===== src/rtl/adder_pkg.sv =====
// ---------------------------------------------------------------------------
// adder_pkg
//  Shared definitions for the adder result accumulator:
//   - default widths and frame length used as parameter defaults
//   - SAMPLE_W: width of one {overflow, sum} result from the 4-bit adder
//   - FSM state encoding of the accumulator
// ---------------------------------------------------------------------------
package adder_pkg;

    localparam int DATA_W_DEF    = 4;
    localparam int SAMPLE_W      = DATA_W_DEF + 1;
    // Default accumulator is twice the sample width: comfortably holds a
    // frame of eight full-scale samples without clipping.
    localparam int ACC_W_DEF     = 2 * SAMPLE_W;
    localparam int FRAME_LEN_DEF = 8;
    localparam int CNT_W_DEF     = 4;

    typedef enum logic [1:0] {
        ST_IDLE  = 2'd0,
        ST_ACCUM = 2'd1,
        ST_DONE  = 2'd2
    } state_t;

endpackage


===== src/rtl/sat_add.sv =====
// ---------------------------------------------------------------------------
// sat_add
//  Combinational saturating adder: o_sum = min(i_a + i_b, 2**ACC_W-1).
//  Ports:
//   i_a, i_b  in   ACC_W  operands (unsigned)
//   o_sum     out  ACC_W  clipped sum
//   o_sat     out  1      sum exceeded the representable maximum
// ---------------------------------------------------------------------------
module sat_add #(
    parameter int ACC_W = 10
) (
    input  logic [ACC_W-1:0] i_a,
    input  logic [ACC_W-1:0] i_b,
    output logic [ACC_W-1:0] o_sum,
    output logic             o_sat
);

    logic [ACC_W:0] w_full;

    // One extra bit catches the carry; a carry means the true sum is
    // above 2**ACC_W-1, so the result is pinned to all ones.
    assign w_full = {1'b0, i_a} + {1'b0, i_b};
    assign o_sat  = w_full[ACC_W];
    assign o_sum  = o_sat ? '1 : w_full[ACC_W-1:0];

endmodule


===== src/rtl/adder_result_accumulator.sv =====
// ---------------------------------------------------------------------------
// adder_result_accumulator
//  Downstream stage of the 4-bit adder with overflow. Sums FRAME_LEN
//  {overflow, sum} results into a saturating accumulator, counts results
//  that carried overflow, and offers the frame total on a valid/ready
//  output that is held until the consumer takes it.
//  Ports:
//   clk            in   1       clock, all state on rising edge
//   rst_n          in   1       asynchronous active-low reset
//   clear          in   1       synchronous abort, highest priority
//   in_valid       in   1       in_sum/in_overflow valid
//   in_ready       out  1       stage can accept a result
//   in_sum         in   DATA_W  adder sum
//   in_overflow    in   1       adder carry-out
//   out_valid      out  1       frame result available
//   out_ready      in   1       consumer takes the result
//   out_acc        out  ACC_W   frame total (saturated)
//   out_sat        out  1       total clipped at 2**ACC_W-1
//   out_ovf_count  out  CNT_W   results with in_overflow=1 (saturating)
//   busy           out  1       state != IDLE
// ---------------------------------------------------------------------------
module adder_result_accumulator
    import adder_pkg::*;
#(
    parameter int DATA_W    = DATA_W_DEF,
    parameter int ACC_W     = ACC_W_DEF,
    parameter int FRAME_LEN = FRAME_LEN_DEF,
    parameter int CNT_W     = CNT_W_DEF
) (
    input  logic              clk,
    input  logic              rst_n,
    input  logic              clear,
    input  logic              in_valid,
    output logic              in_ready,
    input  logic [DATA_W-1:0] in_sum,
    input  logic              in_overflow,
    output logic              out_valid,
    input  logic              out_ready,
    output logic [ACC_W-1:0]  out_acc,
    output logic              out_sat,
    output logic [CNT_W-1:0]  out_ovf_count,
    output logic              busy
);

    state_t             r_state;
    state_t             w_state_next;
    logic [ACC_W-1:0]   r_acc;
    logic [ACC_W-1:0]   w_acc_next;
    logic [CNT_W-1:0]   r_cnt;
    logic [CNT_W-1:0]   w_cnt_next;
    logic [CNT_W-1:0]   r_ovf_count;
    logic [CNT_W-1:0]   w_ovf_count_next;
    logic               r_sat;
    logic               w_sat_next;

    logic               w_can_accept;
    logic               w_accept;
    logic [ACC_W-1:0]   w_sample;
    logic [ACC_W-1:0]   w_add_sum;
    logic               w_add_sat;
    logic [CNT_W-1:0]   w_cnt_inc;
    logic [CNT_W-1:0]   w_ovf_step;

    // The overflow bit sits directly above the sum, so the sample is the
    // adder's full (DATA_W+1)-bit result, zero-extended.
    assign w_sample     = ACC_W'({in_overflow, in_sum});
    assign w_can_accept = (r_state != ST_DONE);
    assign w_accept     = in_valid & w_can_accept;
    assign w_cnt_inc    = r_cnt + CNT_W'(1);
    // Overflow count holds at all ones instead of wrapping.
    assign w_ovf_step   = (in_overflow && (r_ovf_count != '1))
                          ? r_ovf_count + CNT_W'(1) : r_ovf_count;

    sat_add #(
        .ACC_W (ACC_W)
    ) u_sat_add (
        .i_a   (r_acc),
        .i_b   (w_sample),
        .o_sum (w_add_sum),
        .o_sat (w_add_sat)
    );

    always_ff @(posedge clk or negedge rst_n) begin
        if (!rst_n) begin
            r_state     <= ST_IDLE;
            r_acc       <= '0;
            r_cnt       <= '0;
            r_ovf_count <= '0;
            r_sat       <= 1'b0;
        end else begin
            r_state     <= w_state_next;
            r_acc       <= w_acc_next;
            r_cnt       <= w_cnt_next;
            r_ovf_count <= w_ovf_count_next;
            r_sat       <= w_sat_next;
        end
    end

    always_comb begin
        w_state_next     = r_state;
        w_acc_next       = r_acc;
        w_cnt_next       = r_cnt;
        w_ovf_count_next = r_ovf_count;
        w_sat_next       = r_sat;

        if (clear) begin
            // Abort wins over any concurrent accept or output handoff.
            w_state_next     = ST_IDLE;
            w_acc_next       = '0;
            w_cnt_next       = '0;
            w_ovf_count_next = '0;
            w_sat_next       = 1'b0;
        end else begin
            case (r_state)
                ST_IDLE: begin
                    if (w_accept) begin
                        // First result of a frame overwrites the previous
                        // (already delivered) total rather than adding to it.
                        w_acc_next       = w_sample;
                        w_cnt_next       = CNT_W'(1);
                        w_ovf_count_next = CNT_W'(in_overflow);
                        w_sat_next       = 1'b0;
                        w_state_next     = (FRAME_LEN == 1) ? ST_DONE : ST_ACCUM;
                    end
                end
                ST_ACCUM: begin
                    if (w_accept) begin
                        w_acc_next       = w_add_sum;
                        w_sat_next       = r_sat | w_add_sat;
                        w_cnt_next       = w_cnt_inc;
                        w_ovf_count_next = w_ovf_step;
                        if (w_cnt_inc == CNT_W'(FRAME_LEN)) begin
                            w_state_next = ST_DONE;
                        end
                    end
                end
                ST_DONE: begin
                    if (out_ready) begin
                        w_state_next = ST_IDLE;
                    end
                end
                default: begin
                    w_state_next = ST_IDLE;
                end
            endcase
        end
    end

    // All outputs come straight from state registers. in_ready is also
    // held low while reset is asserted so nothing upstream sees a
    // ready stage before the reset is released.
    assign in_ready      = rst_n & w_can_accept;
    assign out_valid     = (r_state == ST_DONE);
    assign busy          = (r_state != ST_IDLE);
    assign out_acc       = r_acc;
    assign out_sat       = r_sat;
    assign out_ovf_count = r_ovf_count;

endmodule

===== config.mk =====
export PLATFORM = ihp-sg13g2
export DESIGN_NAME = adder_result_accumulator
export DESIGN_NICKNAME = d
export VERILOG_FILES = /design/src/rtl/adder_pkg.sv /design/src/rtl/sat_add.sv /design/src/rtl/adder_result_accumulator.sv
export SDC_FILE = /design/constraint.sdc
export NUM_CORES = 1
export LEC_CHECK = 0
export CORE_MARGIN = 25
export CORE_UTILIZATION = 32
export DETAILED_ROUTE_END_ITERATION = 7
export DONT_BUFFER_PORTS = 1
export PLACE_DENSITY = 0.44
export SLEW_MARGIN = 15
export SYNTH_ARGS = -nofsm -noshare
export SYNTH_HDL_FRONTEND = slang
export SYNTH_SLANG_ARGS = --single-unit

===== constraint.sdc =====
create_clock -name clk -period 1.3 [get_ports clk]
set_input_delay 0.065 -clock clk [delete_from_list [all_inputs] [get_ports clk]]
set_output_delay 0.065 -clock clk [all_outputs]
set_load 0.005 [all_outputs]

After elaboration in Yosys (flattened, before gate mapping)
Cells that the tools add are included.
Widths: inputs -> output; s select.

storage, ports and cells
  register bits after elaboration = 21
  logic and storage cells = 52

cells by class
  $add $sub $neg = 3
  equal/unequal tests = 10
  multiplexer cells = 24
  bitwise gates (word level) = 3
  reductions and logical operators = 7

operators with widths
  operator             number
  $mux 10              4
  $mux 4               7
  $pmux 10 s2          1
  $pmux 4 s2           2
  $ne 3x3->1 const B   4
  $add 10x5->11        1
  $mux 2               5
  $add 4x1->4 const B  2
  $reduce_and 4->1     2
  $pmux 2 s3           1
  $eq 4x4->1 const B   1
  $ne 4x4->1 const B   1
  $mux 1               3
  $ne 3x2->1 const B   1
  $reduce_and 3->1     1
  $reduce_bool 3->1    1
  $and 1x1->1          2
  $eq 2x1->1 const B   1
  $eq 2x2->1 const B   1
  $logic_not 2->1      1
  $ne 2x2->1 const B   1
  $pmux 1 s2           1
  $reduce_bool 2->1    1
  $logic_and 1x1->1    1
  $or 1x1->1           1

Logic depth before layout (Yosys ltp)
Gate-level depths: netlist of the first run.

  word-level depth = 6
  depth in mapped cells = 7
  gate-level depth less buffers = 6

Hierarchy
From an unflattened synthesis of the first run, not the netlist that was laid out.

second synthesis, totals
  cells, all modules = 202
  area total of the unflattened synthesis = 2,808.6 um^2

modules (own cells, without submodules)
  module                    instances  cells an instance  area an instance (um^2)  seq. area each (um^2)
  adder_result_accumulator  1          113                1,932.3                  1,028.8
  sat_add                   1          89                 876.3                    0.0

Worst setup path before layout of the first run
No wires, ideal clock.

  path type = flip-flop to flip-flop
  from = register r_acc[0], in the netlist out_acc[0]
  to = register r_acc[4], in the netlist out_acc[4]
  arrival = 1,231 ps
  data required time = 1,174 ps
  slack = -57 ps
  cell stages (with the launch flop) = 7
  path buffers = 0
  period minus slack after synthesis = 1,357 ps
  cells stage by stage = dfrbpq_1 -> nand3_1 -> a221oi_1 -> o21ai_1 -> a21o_1 -> a221oi_1 -> a21oi_1

between the ends
  cells in the longest elaborated chain, start to end = 5

ends and longest elaborated chain
  item                      RTL line                         text
  start: declaration        adder_result_accumulator.sv:47   logic [ACC_W-1:0] r_acc;
  start signal: assignment  adder_result_accumulator.sv:92   r_acc <= w_acc_next;
  $add 10x5->11             sat_add.sv:22                    assign w_full = {1'b0, i_a} + {1'b0, i_b};
  $mux 10                   sat_add.sv:24                    assign o_sum = o_sat ? '1 : w_full[ACC_W-1:0];
  $mux 10                   adder_result_accumulator.sv:127  if (w_accept) begin
  $pmux 10 s2               adder_result_accumulator.sv:114  case (r_state)
  $mux 10                   adder_result_accumulator.sv:106  if (clear) begin

No other way between the ends. The select of a mux whose other input is x is not followed.
A chain may end at the register's enable or synchronous reset.

Worst setup path after layout of the first run
  from = register r_acc[1], in the netlist out_acc[1]
  to = register r_acc[4], in the netlist out_acc[4]

The elaborated chain is that of the path after synthesis.

==> results.sh, run 1 <==
export IMPL_n_antenna_cell=0
export IMPL_power_density_nw_per_um2=499.6
export IMPL_wl_mm=5.580
export IMPL_rrSetupSlack_ns=-0.002
export IMPL_hpwl_mm=4.161
export IMPL_synth_seq_cells=21
export IMPL_r2r_cells=8
export IMPL_drv_cap=0
export IMPL_synth_cell_type_count=26
export IMPL_r2r_end="out_acc[4]"
export IMPL_worstPathArrival_ns=1.37
export IMPL_r2r_start="out_acc[1]"
export IMPL_grt_max_degree=22
export IMPL_hold_worst_slack_ns=0.03464
export IMPL_coreArea_um2=7185
export IMPL_port_buffers=0
export IMPL_drtIter0Drc=56
export IMPL_min_delay_start="out_ready"
export IMPL_hold_end="r_state[1]"
export IMPL_clock_skew_ns=0.005014
export IMPL_final_common_cell="o21ai_1"
export IMPL_synthFlopType="dfrbpq_1"
export IMPL_dp_slack_ns=-0.01088
export IMPL_clockBufferDepth=2
export IMPL_fin_crit_sh=1.001
export IMPL_violations="setup timing"
export IMPL_grt_pass1_vias=1253
export IMPL_viasPerCell=6.395
export IMPL_path_clk_slew_ns=0.05
export IMPL_hold_viol=0
export IMPL_run_status="finished, violations left"
export IMPL_yosys_warnings=1
export IMPL_cts_sinks=21
export IMPL_drv_fanout=0
export IMPL_crit_slowest_cell="dfrbpq_2"
export IMPL_final_cell_mix="22 x o21ai_1, 21 x buf_1, 20 x nor2_1"
export IMPL_worstPathCellList="nand3_1, a221oi_1, buf_2, o21ai_1, buf_2, a21o_1, a221oi_1, a21oi_1"
export IMPL_ir_drop_uv=3062
export IMPL_path_class="reg2reg"
export IMPL_max_slew_margin=0.8958
export IMPL_ant_nets=0
export IMPL_hp_class="in2reg"
export IMPL_dieHeight_um=137.1
export IMPL_fin_crit_ns=1.302
export IMPL_p_leak_nw=282.1
export IMPL_die_w_um=137.1
export IMPL_drtPass1Iterations=4
export IMPL_fmax_mhz=768.3
export IMPL_final_setup_viol_count=1
export IMPL_cp_required_ns=1.37
export IMPL_holdPathStages=3
export IMPL_drive_gt1_frac=0.09756
export IMPL_postLayoutCoreUtil=0.3826
export IMPL_dieArea_um2=18800
export IMPL_cts_buffers=5
export IMPL_cpPeakStageDelay_ns=0.20
export IMPL_end_kind="register"
export IMPL_rsz0062_at_grt="true"
export IMPL_setup_slack_ns=-0.001548
export IMPL_ys_seq_area_frac=0.4238
export IMPL_grt_ovfl_total=0
export IMPL_antenna_found_initial=0
export IMPL_nWellTaps=0
export IMPL_finalWeightedCongestion=0.4829
export IMPL_area_growth_pct=13.23
export IMPL_setup_tns_ns=-0.001548
export IMPL_rows=22
export IMPL_startpoint_type="register"
export IMPL_synth_nets=183
export IMPL_grtUsageTotal=0.03909
export IMPL_nNetsFinal=214
export IMPL_pin_count=28
export IMPL_start_util=0.3379
export IMPL_worst_slew_pin_slew_ns=0.2614
export IMPL_dr_wl_metal4_um=53
export IMPL_cts_tree="built"
export IMPL_routedLengthmetal2_mm=3.092
export IMPL_p_total_mw=1.373
export IMPL_drcViolationCount=0
export IMPL_netlist_instances=173
export IMPL_cts_root_buf="buf_4"
export IMPL_syn_area_um2=2428
export IMPL_worstPathMaxFanout=5
export IMPL_clk_latency_ns=0.19
export IMPL_grt_pass1_wl_mm=8.380
export IMPL_cts_max_level=2
export IMPL_synth_avg_cell_area_um2=14.03
export IMPL_vias=1311
export IMPL_slew_viol_final=0
export IMPL_dr_wl_metal3_mm=2.435
export IMPL_wl_per_cell_um=27.22
-- layout make-up --
class,instances,area [um^2]
timing repair buffer,28,237.7
inverter,13,70.76
sequential,21,1034
clock inverter,3,16.33
fill,488,4436
clock buffer,5,72.58
multi-input combinational,135,1317
-- cell usage after synthesis (2+ instances only) --
cell,n,area share
o21ai_1,22,0.082
dfrbpq_1,21,0.42
nor2_1,20,0.060
nand2_1,14,0.042
a21oi_1,13,0.049
inv_1,13,0.029
nor3_1,11,0.041
nand3_1,8,0.030
a221oi_1,6,0.036
a21o_1,5,0.026
nor2b_1,5,0.019
a22oi_1,4,0.018
buf_1,4,0.012
or2_1,4,0.015
and2_1,3,0.011
nand4_1,3,0.013
xor2_1,3,0.018
a21oi_2,2,0.012
and3_1,2,0.010
and4_1,2,0.012
nand2b_1,2,0.0075
xnor2_1,2,0.012
-- state kept, by name, summed over array words and instances, names as in the netlist --
signal	flops
out_ovf_count	4
out_sat	1
out_acc	10
r_cnt	4
r_state	2
-- critical path, delay by kind of cell (launching register included) --
kind	cells	cell delay [ns]
flops	1	0.20
compound gates	5	0.60
simple gates	1	0.11
buf+inv	2	0.26
-- where the power goes --
| part | switching (mW) | internal, mW |
|---|---|---|
| Clock | 0.155 | 0.149 |
| Combinational | 0.0871 | 0.0606 |
| Sequential | 0.0197 | 0.901 |
-- how the worst max path moves through the flow --
stage,from,end,slack [ns]
floorplan,out_acc[1],out_acc[4],0.005
global placement,out_acc[1],out_acc[4],-0.02
detailed placement,out_acc[2],out_acc[4],-0.01
CTS,out_acc[0],out_acc[4],0.01
global route,out_acc[1],out_acc[4],-0.09
finish,out_acc[1],out_acc[4],-0.002
-- per-stage QoR --
step | cells | area, um^2
floorplan | 173 | 2429
global placement | 186 | 2526
detailed placement | 186 | 2526
CTS | 196 | 2651
global route | 205 | 2749
finish | 205 | 2749
-- routing by layer --
metal | vias to the layer above | track usage | part of all wire
Metal5 | - | 0 | 0
Metal4 | 0 | 0 | 0.0095
Metal3 | 13 | 0.06286 | 0.44
Metal2 | 607 | 0.09726 | 0.55
Metal1 | 691 | - | -
-- cells by family after synthesis --
kind of cell / after synthesis / synth area share
and+or+nand+nor: 77 / 0.2743
buffers and inverters: 17 / 0.04111
muxes: 1 / 0.008222
DFF: 21 / 0.4238
xor gates and xnor gates: 5 / 0.02990
AOI/OAI and AO/OA: 52 / 0.2227
-- what timing repair did --
item                                    in CTS  in global routing
endpoints found under the setup margin       3                 10
setup buffers                                0                  5
pin swaps                                    0                 11
hold endpoints to repair                    29                  1
gates cloned                                 0                  0
gates resized for setup                      2                  5
hold buffers                                 2                  1
(Power assumes the default switching activity.)
==> run 2: changes to the inputs <==
Settings changed: BUFFER_PORTS_ARGS set to -buffer_cell sg13g2_buf_4, CORE_ASPECT_RATIO set to 1.25, DONT_BUFFER_PORTS 1 to not set, PLACE_DENSITY 0.44 to 0.49.
==> results.sh, run 2 (synthesis results as in run 1) <==
export IMPL_run_status="finished, violations left"
export IMPL_violations="setup timing"
export IMPL_power_share_switching=0.2036
export IMPL_hp_class="in2reg"
export IMPL_drcViolationCount=0
export IMPL_grtUsageTotal=0.04620
export IMPL_area_growth_pct=33.86
export IMPL_hpwl_mm=4.598
export IMPL_start_util=0.3324
export IMPL_dp_slack_ns=-0.1158
export IMPL_pin_count=28
export IMPL_nNetsFinal=251
export IMPL_drive_gt1_frac=0.2190
export IMPL_rrSetupSlack_ns=-0.08
export IMPL_wl_mm=6.017
export IMPL_ant_nets=0
export IMPL_antenna_found_initial=0
export IMPL_worstPathMaxFanout=4
export IMPL_rows=25
export IMPL_largest_register_ffs=10
export IMPL_p_total_mw=1.441
export IMPL_slew_viol_final=0
export IMPL_clk_latency_ns=0.19
export IMPL_worst_slew_pin_slew_ns=0.2529
export IMPL_final_setup_viol_count=9
export IMPL_grt_pass1_vias=1451
export IMPL_hold_worst_slack_ns=0.02314
export IMPL_hold_viol=0
export IMPL_holdPathStages=2
export IMPL_cts_sinks=21
export IMPL_final_cell_mix="32 x buf_4, 32 x buf_1, 22 x o21ai_1"
export IMPL_fin_crit_sh=1.058
export IMPL_dieArea_um2=18850
export IMPL_grt_pass1_wl_mm=9.597
export IMPL_path_class="reg2reg"
export IMPL_clockBufferDepth=2
export IMPL_fmax_mhz=727.2
export IMPL_die_w_um=127.9
export IMPL_startpoint_type="register"
export IMPL_cp_required_ns=1.37
export IMPL_ir_drop_uv=4301
export IMPL_power_frac_comb=0.144
export IMPL_place_inst=218
export IMPL_min_delay_start="clear"
export IMPL_clock_power_share=0.217
export IMPL_max_slew_margin=0.8991
export IMPL_finalWeightedCongestion=0.4892
export IMPL_clock_skew_ns=0.005219
export IMPL_drv_cap=0
export IMPL_grt_max_degree=9
export IMPL_vias=1439
export IMPL_drtIter0Drc=96
export IMPL_final_cells=242
export IMPL_grt_ovfl_total=0
export IMPL_r2r_cells=9
export IMPL_dieHeight_um=147.4
export IMPL_setup_tns_ns=-0.3751
export IMPL_seqPwrFrac=0.638
export IMPL_cts_root_buf="buf_4"
export IMPL_nWellTaps=0
export IMPL_port_buffers=27
export IMPL_hold_end="out_acc[4]"
export IMPL_worstPathArrival_ns=1.44
export IMPL_power_density_nw_per_um2=443.6
export IMPL_rsz0062_at_grt="true"
export IMPL_n_antenna_cell=0
export IMPL_r2r_start="out_acc[0]"
export IMPL_end_kind="register"
export IMPL_drtPass1Iterations=4
export IMPL_cts_max_level=2
export IMPL_coreArea_um2=7303
export IMPL_multiInputGateArea_um2=1350
export IMPL_fin_crit_ns=1.375
export IMPL_setup_slack_ns=-0.07507
export IMPL_filler_cell_count=474
export IMPL_p_sw_uw=293.4
export IMPL_cts_tree="built"
export IMPL_wl_per_cell_um=24.86
export IMPL_intPower_mw=1.148
export IMPL_viasPerCell=5.946
export IMPL_p_leak_nw=267.5
export IMPL_cts_buffers=5
export IMPL_drv_fanout=0
export IMPL_seqCellArea_um2=1032
export IMPL_path_clk_slew_ns=0.05
export IMPL_r2r_end="out_acc[6]"
-- run 2: cell types whose count changed in the layout (fill, tap and decap cells not counted), sizes merged --
cell | previous run | this run
dlygate4sd3 | 3 | 0
buf | 30 | 70
-- run 2: metal layers --
metal	wire length (um)	GRT usage	up-vias
Metal5	0	0	-
Metal3	2278	0.06402	20
Metal4	80	0	0
Metal1	-	-	772
Metal2	3658	0.1276	647
-- run 2: critical path: stages, from the launching register on --
cell and delay (ns):
dfrbpq_2 0.21, nand3_1 0.11, a221oi_1 0.18, buf_2 0.13, o21ai_1 0.07, buf_2 0.11
a21oi_2 0.13, buf_8 0.11, and4_1 0.15, nor3_1 0.04
-- run 2: per-stage QoR --
step	util	cell area, um^2
global route	0.4450	3250
detailed placement	0.4045	2954
global placement	0.4045	2954
CTS	0.4363	3186
floorplan	-	2429
finish	0.4450	3250
-- run 2: repair_timing --
action,4_1_cts,5_1_grt
gates resized for setup,4,8
setup endpoints to repair,8,11
pin swaps,6,12
hold buffers,0,0
setup buffers,14,6
-- run 2: final cells by class --
| class | instances | area share |
|---|---|---|
| multi-input cells | 135 | 0.4154 |
| flip-flops and latches | 21 | 0.3177 |
| repair buffers | 65 | 0.2178 |
| clock buffers | 5 | 0.02233 |
| inverters | 13 | 0.02178 |
| clock inverters | 3 | 0.005025 |
-- run 2: power by group through the flow --
| stage | Clock (mW) | Combinational, mW | Sequential (mW) |
|---|---|---|---|
| 6_report | 0.313 | 0.208 | 0.920 |
| 5_1_grt | 0.357 | 0.231 | 0.922 |
| 4_1_cts | 0.325 | 0.201 | 0.919 |
| 3_5_place_dp | 0 | 0.188 | 0.931 |
| 3_3_place_gp | 0 | 0.187 | 0.929 |
| 2_1_floorplan | 0 | 0.0898 | 0.929 |
-- run 2: worst max-delay path by stage --
stage	startpoint	endpoint	slack (ns)
floorplan	out_acc[1]	out_acc[4]	0.005
global placement	out_acc[1]	out_acc[5]	-0.04
detailed placement	out_acc[1]	out_acc[0]	-0.12
CTS	out_acc[1]	out_acc[6]	-0.02
global route	out_acc[0]	out_acc[5]	-0.17
finish	out_acc[0]	out_acc[6]	-0.08
